$ cat src/rtl/game_ctrl_pkg.sv
// Shared constants for the crossy-road game sequencer and its consumers.
// Latency: n/a (constants and an elaboration-time helper only).
// Backpressure: n/a.
package game_ctrl_pkg;

  // Game state encoding, also decoded by the renderer
  localparam logic [1:0] ST_IDLE = 2'd0;
  localparam logic [1:0] ST_RUN  = 2'd1;
  localparam logic [1:0] ST_HIT  = 2'd2;
  localparam logic [1:0] ST_OVER = 2'd3;

  // Default timing at a 25 MHz pixel clock
  localparam int DEF_DEBOUNCE_CYCLES = 250000;
  localparam int DEF_HIT_FRAMES      = 60;
  localparam int DEF_OVER_FRAMES     = 30;
  localparam int DEF_LIVES           = 3;

  // Frame counter width: at least 6 bits so bit 3 drives the hit flash,
  // wider only when the longer frame interval needs it.
  function automatic int frame_cnt_w(input int hit_frames, input int over_frames);
    int max_frames;
    int w;
    max_frames = (hit_frames > over_frames) ? hit_frames : over_frames;
    w = $clog2(max_frames + 1);
    return (w < 6) ? 6 : w;
  endfunction

endpackage

$ cat src/rtl/btn_debounce.sv
// Button conditioner: 2-flop synchroniser, stability counter, rising-edge pulse.
// Latency: 2 + DEBOUNCE_CYCLES cycles from a stable raw edge to btn_db/btn_rise.
// Backpressure: none; btn_rise is a single-cycle pulse with no handshake.
module btn_debounce
  import game_ctrl_pkg::*;
#(
  parameter int DEBOUNCE_CYCLES = DEF_DEBOUNCE_CYCLES
) (
  input  logic clk,
  input  logic reset_n,
  input  logic btn_raw,
  output logic btn_db,
  output logic btn_rise
);

  localparam int CW = $clog2(DEBOUNCE_CYCLES + 1);
  localparam logic [CW-1:0] CNT_LAST = CW'(DEBOUNCE_CYCLES - 1);

  logic          sync_q1;
  logic          sync_q2;
  logic [CW-1:0] stable_cnt;

  // Bring the asynchronous button into the clk domain
  always_ff @(posedge clk or negedge reset_n) begin
    if (!reset_n) begin
      sync_q1 <= 1'b0;
      sync_q2 <= 1'b0;
    end else begin
      sync_q1 <= btn_raw;
      sync_q2 <= sync_q1;
    end
  end

  // Count consecutive samples that disagree with btn_db; any agreeing sample restarts the count
  always_ff @(posedge clk or negedge reset_n) begin
    if (!reset_n) begin
      stable_cnt <= '0;
      btn_db     <= 1'b0;
      btn_rise   <= 1'b0;
    end else if (sync_q2 == btn_db) begin
      stable_cnt <= '0;
      btn_rise   <= 1'b0;
    end else if (stable_cnt == CNT_LAST) begin
      stable_cnt <= '0;
      btn_db     <= sync_q2;
      btn_rise   <= sync_q2;
    end else begin
      stable_cnt <= stable_cnt + 1'b1;
      btn_rise   <= 1'b0;
    end
  end

endmodule

$ cat src/rtl/game_ctrl.sv
// Game sequencer (IDLE/RUN/HIT/OVER) gating the scroll datapath; optional lives via GAME_CTRL_LIVES_EN.
// Latency: all outputs registered, one cycle after the causing input is sampled.
// Backpressure: none; collision wins over every other event while in RUN.
module game_ctrl
  import game_ctrl_pkg::*;
#(
  parameter int DEBOUNCE_CYCLES = DEF_DEBOUNCE_CYCLES,
  parameter int HIT_FRAMES      = DEF_HIT_FRAMES,
  parameter int OVER_FRAMES     = DEF_OVER_FRAMES,
  parameter int LIVES           = DEF_LIVES
) (
  input  logic       clk,
  input  logic       reset_n,
  input  logic       btn_raw,
  input  logic       collision,
  input  logic       frame_tick,
  output logic       scroll_en,
  output logic       scroll_reset,
  output logic [1:0] state,
  output logic       game_over,
  output logic       flash,
  output logic [1:0] lives
);

  localparam int FW = frame_cnt_w(HIT_FRAMES, OVER_FRAMES);
  localparam logic [FW-1:0] HIT_LAST = FW'(HIT_FRAMES - 1);
  localparam logic [FW-1:0] OVER_SAT = FW'(OVER_FRAMES);
  localparam logic [FW-1:0] CNT_MAX  = '1;

  logic          btn_db;
  logic          btn_rise;
  logic [1:0]    state_nxt;
  logic [FW-1:0] frame_cnt;
  logic [FW-1:0] frame_cnt_nxt;
  logic          lives_gt1;

  btn_debounce #(
    .DEBOUNCE_CYCLES(DEBOUNCE_CYCLES)
  ) u_btn_debounce (
    .clk     (clk),
    .reset_n (reset_n),
    .btn_raw (btn_raw),
    .btn_db  (btn_db),
    .btn_rise(btn_rise)
  );

`ifdef GAME_CTRL_LIVES_EN
  logic [1:0] lives_q;

  assign lives     = lives_q;
  assign lives_gt1 = (lives_q > 2'd1);

  // Reload lives whenever IDLE is entered or held; lose one per survived hit
  always_ff @(posedge clk or negedge reset_n) begin
    if (!reset_n) begin
      lives_q <= 2'(LIVES);
    end else if (state_nxt == ST_IDLE) begin
      lives_q <= 2'(LIVES);
    end else if (state == ST_HIT && state_nxt == ST_RUN && lives_gt1) begin
      lives_q <= lives_q - 2'd1;
    end
  end
`else
  // Single life: every hit ends the game
  assign lives     = 2'd1;
  assign lives_gt1 = 1'b0;
`endif

  // Next-state and frame-counter logic; the counter saturates and never wraps
  always_comb begin
    state_nxt     = state;
    frame_cnt_nxt = frame_cnt;
    case (state)
      ST_IDLE: begin
        frame_cnt_nxt = '0;
        if (btn_rise) state_nxt = ST_RUN;
      end
      ST_RUN: begin
        if (collision) begin
          state_nxt     = ST_HIT;
          frame_cnt_nxt = '0;
        end
      end
      ST_HIT: begin
        if (frame_tick) begin
          if (frame_cnt == HIT_LAST) begin
            state_nxt     = lives_gt1 ? ST_RUN : ST_OVER;
            frame_cnt_nxt = '0;
          end else if (frame_cnt != CNT_MAX) begin
            frame_cnt_nxt = frame_cnt + 1'b1;
          end
        end
      end
      ST_OVER: begin
        // Saturation is judged on the registered count, so a tick that
        // saturates in the same cycle as the press does not admit it.
        if (btn_rise && frame_cnt >= OVER_SAT) begin
          state_nxt     = ST_IDLE;
          frame_cnt_nxt = '0;
        end else if (frame_tick && frame_cnt < OVER_SAT) begin
          frame_cnt_nxt = frame_cnt + 1'b1;
        end
      end
      default: begin
        state_nxt     = ST_IDLE;
        frame_cnt_nxt = '0;
      end
    endcase
  end

  // State and registered outputs
  always_ff @(posedge clk or negedge reset_n) begin
    if (!reset_n) begin
      state        <= ST_IDLE;
      frame_cnt    <= '0;
      scroll_en    <= 1'b0;
      scroll_reset <= 1'b1;
      game_over    <= 1'b0;
      flash        <= 1'b0;
    end else begin
      state        <= state_nxt;
      frame_cnt    <= frame_cnt_nxt;
      // Follows btn_db a cycle late in RUN; a collision cuts it off at once
      scroll_en    <= (state == ST_RUN) && !collision && btn_db;
      scroll_reset <= (state_nxt == ST_IDLE);
      game_over    <= (state_nxt == ST_OVER);
      flash        <= (state_nxt == ST_HIT) && frame_cnt_nxt[3];
    end
  end

endmodule

$ cat config.mk
export PLATFORM = ihp-sg13g2
export DESIGN_NAME = game_ctrl
export DESIGN_NICKNAME = d
export VERILOG_FILES = /design/src/rtl/game_ctrl_pkg.sv /design/src/rtl/btn_debounce.sv /design/src/rtl/game_ctrl.sv
export SDC_FILE = /design/constraint.sdc
export NUM_CORES = 1
export LEC_CHECK = 0
export ABC_AREA = 1
export BUFFER_PORTS_ARGS = -buffer_cell sg13g2_buf_2
export CORE_MARGIN = 22
export CORE_UTILIZATION = 40
export DETAILED_ROUTE_END_ITERATION = 16
export GPL_TIMING_DRIVEN = 0
export HOLD_SLACK_MARGIN = 0.05
export PLACE_DENSITY = 0.55
export SLEW_MARGIN = 30
export SYNTH_ARGS = -nofsm -noshare
export SYNTH_HDL_FRONTEND = slang
export SYNTH_SLANG_ARGS = --single-unit
export TNS_END_PERCENT = 100
$ cat constraint.sdc
create_clock -name clk -period 1.7 [get_ports clk]
set_clock_uncertainty 0.1 [all_clocks]
set_input_delay 0.17 -clock clk [delete_from_list [all_inputs] [get_ports clk]]
set_output_delay 0.17 -clock clk [all_outputs]
set_load 0.1 [all_outputs]
==> results.toml <==
[run_status]
run_status = "completed"

[critical_path]
rr_startpoint = "u_btn_debounce.stable_cnt[0]$_DFF_PN0_"
crit_arrival_ns = 1.59
worstPathRequired_ns = 1.71
startpoint = "u_btn_debounce.stable_cnt[0]$_DFF_PN0_"
path_class = "register to register"
critPathMaxFanout = 4
start_kind = "register"
end_kind = "register"

[floorplanning]
tapCellCount = 0
io_pins = 13
initial_utilization = 0.414
die-area_um2 = 16800
die_x_um = 129
die_h_um = 129
core_area_um2 = 7070
rows = 22

[clocking]
cts_num_sinks = 34
cts_buffers = 9
htreeDepth = 3
clkTransAtPathRegs_ns = 0.04
cts-root-buf = "buf_4"
cts_tree = "done"
cts_buffer_depth = 2
insertion_delay_ns = 0.22

[synth]
synth_fp_nets = 191
seq_area_frac_synth = 0.570
synth-seq-cells = 34
yosysWarnings = 1
synth_cell_types = 23
syn_avg_cell_area_um2 = 15.7
syn_inst = 186
netlist_area_um2 = 2920

[min_path]
min_path_type = "input pin to register"
min_from = "collision"

[route]
wl_per_cell_um = 19.5
wirelength_metal2_mm = 2.49
dr_wl_metal4_um = 51
drt_first_pass_iters = 4
route.detailed.drc = 0
via_per_inst = 5.64
wl_metal3_mm = 1.93
drt_iter0_drc = 43
num_vias = 1291
ant_nets = 0
finalWirelength_mm = 4.47

[global_route]
grt_pass1_vias = 1290
grt_pass1_wl_mm = 7.19
overflow = 0
track_usage = 0.0402
grt_max_degree = 9
antenna_found_initial = 0

[layout]
multi_input_area_um2 = 1060
drive_gt1_frac = 0.144
seq_area_um2 = 1670
syn2layout_area_growth_pct = 13.8
nNetsFinal = 230
diodes = 0
fill_cells = 433
finalNonFillerCells = 229
mostFrequentLayoutCell = "inv_1"
final_cell_mix = "36 x inv_1, 33 x dfrbpq_1, 26 x nor2_1"

[placed_design]
io_buffers = 10
dp_hpwl_mm = 3.27
gp_congestion = 0.463
dp.cells = 202

[flow_run]
drv_cap = 0

[sta]
setup_viol = 0
finalHoldWorstSlack_ns = 0.0726
worst_slew_pin_slew_ns = 0.290
finalHoldViolCount = 0
maxSlewViolCount = 0
finalCritPeriodShare = 0.927
maxSlewHeadroom = 0.884
clock.fmax_ghz = 0.635
fin_crit_ns = 1.58
drv_fanout = 0

[power_and_ir_drop]
vdd_drop_max_mv = 8.85
p_leak_nw = 243
p_per_area_nw_per_um2 = 451
## layer usage
layer   share of wire  vias to the layer above  GRT usage
Metal4          0.011                        0          0
Metal1              -                      706          -
Metal2           0.56                      572      0.102
Metal3           0.43                       13     0.0635
Metal5              0                        -          0
## registers in the layout, indices dropped and copies added (netlist names)
signal                     cells
flash                          1
frame_cnt                      6
game_over                      1
scroll_en                      1
scroll_reset                   1
state                          2
u_btn_debounce.btn_db          1
u_btn_debounce.btn_rise        1
u_btn_debounce.stable_cnt     18
u_btn_debounce.sync_q1         1
u_btn_debounce.sync_q2         1
## worst paths after layout
| check | slack [ns] | depth (start not counted) | end |
|---|---|---|---|
| setup / recovery | 0.12 | 11 | u_btn_debounce.stable_cnt[17]$_DFF_PN0_ |
| hold / removal | 0.07 | 4 | scroll_en$_DFF_PN0_ |
| setup reg to reg | 0.12 | 11 | u_btn_debounce.stable_cnt[17]$_DFF_PN0_ |
| hold reg to reg | 0.10 | 0 | u_btn_debounce.sync_q2$_DFF_PN0_ |
| max in group asynchronous | 0.99 | 3 | state[1]$_DFF_PN0_ |
| min in group asynchronous | 0.20 | 2 | scroll_reset$_DFF_PN1_ |
## timing repair
item                                    in CTS  in global routing
resized for setup                            0                  2
hold buffers                                 1                  0
pin swaps                                    2                  6
endpoints found under the hold margin        1                  0
endpoints found under the setup margin       2                  7
setup buffers                                2                  9
## through the flow
stage | total power, mW | utilization | instance area, um2 | setup TNS (ns) | setup WS (ns)
5_1_grt | 1.55 | 0.471 | 3330 | -0.0553 | -0.0357
2_1_floorplan | 1.09 | - | 2920 | 0 | 0.203
3_5_place_dp | 1.11 | 0.433 | 3060 | -0.0303 | -0.0303
3_3_place_gp | 1.11 | 0.427 | 3010 | -0.0268 | -0.0268
4_1_cts | 1.51 | 0.460 | 3250 | 0 | 0.0260
6_report | 1.50 | 0.471 | 3330 | 0 | 0.125
## worst max-delay path: stages, from the launching register on
cell,delay (ns)
dfrbpq_2,0.20
nand2_2,0.07
nor3_2,0.13
nand4_1,0.18
nor3_2,0.17
nand4_1,0.11
buf_2,0.12
nor3_2,0.10
buf_2,0.11
nand4_1,0.08
nand2_1,0.06
nor2b_2,0.03
## cells by family (layout without fill, tap and decap cells)
logic type,Yosys count,count (layout),share of synthesized area
AOI/OAI and AO/OA,14,14,0.0447
buffers and inverters,33,76,0.0633
DFF,34,34,0.570
other,2,2,0.00497
xor gates and xnor gates,3,3,0.0149
and+or+nand+nor,100,100,0.302
## synth_stat cells
library cell / count / area share
tiehi: 1 / 0.0025
dfrbpq_1: 34 / 0.57
inv_1: 30 / 0.056
nand2b_1: 3 / 0.0093
nand2_1: 20 / 0.050
a21oi_1: 5 / 0.016
tielo: 1 / 0.0025
nor3_2: 3 / 0.017
nand4_1: 8 / 0.030
nor2_2: 2 / 0.0074
nor2b_1: 5 / 0.016
nand2b_2: 1 / 0.0050
nor4_1: 3 / 0.011
buf_1: 3 / 0.0074
o21ai_1: 7 / 0.022
nor2_1: 27 / 0.067
nand3_1: 5 / 0.016
xnor2_1: 2 / 0.0099
nand2_2: 2 / 0.0074
a22oi_1: 2 / 0.0074
xor2_1: 1 / 0.0050
nor3_1: 19 / 0.059
nor2b_2: 2 / 0.0087
## report_power, final
group | switching, mW | internal (mW) | total (mW)
registers | 0.00278 | 1.06 | 1.06
clock network | 0.196 | 0.204 | 0.401
logic | 0.0287 | 0.00962 | 0.0384
total | 0.228 | 1.27 | 1.50
## layout make-up
type	instances	share of cell area
Tie cell	2	0.00436
Clock inverter	6	0.00982
Inverter	30	0.0491
Multi-Input combinational cell	117	0.319
Sequential cell	34	0.501
Clock buffer	9	0.0393
Buffer	3	0.00655
Timing Repair Buffer	28	0.0704
No activity file was read; power rests on OpenSTA's default activity.
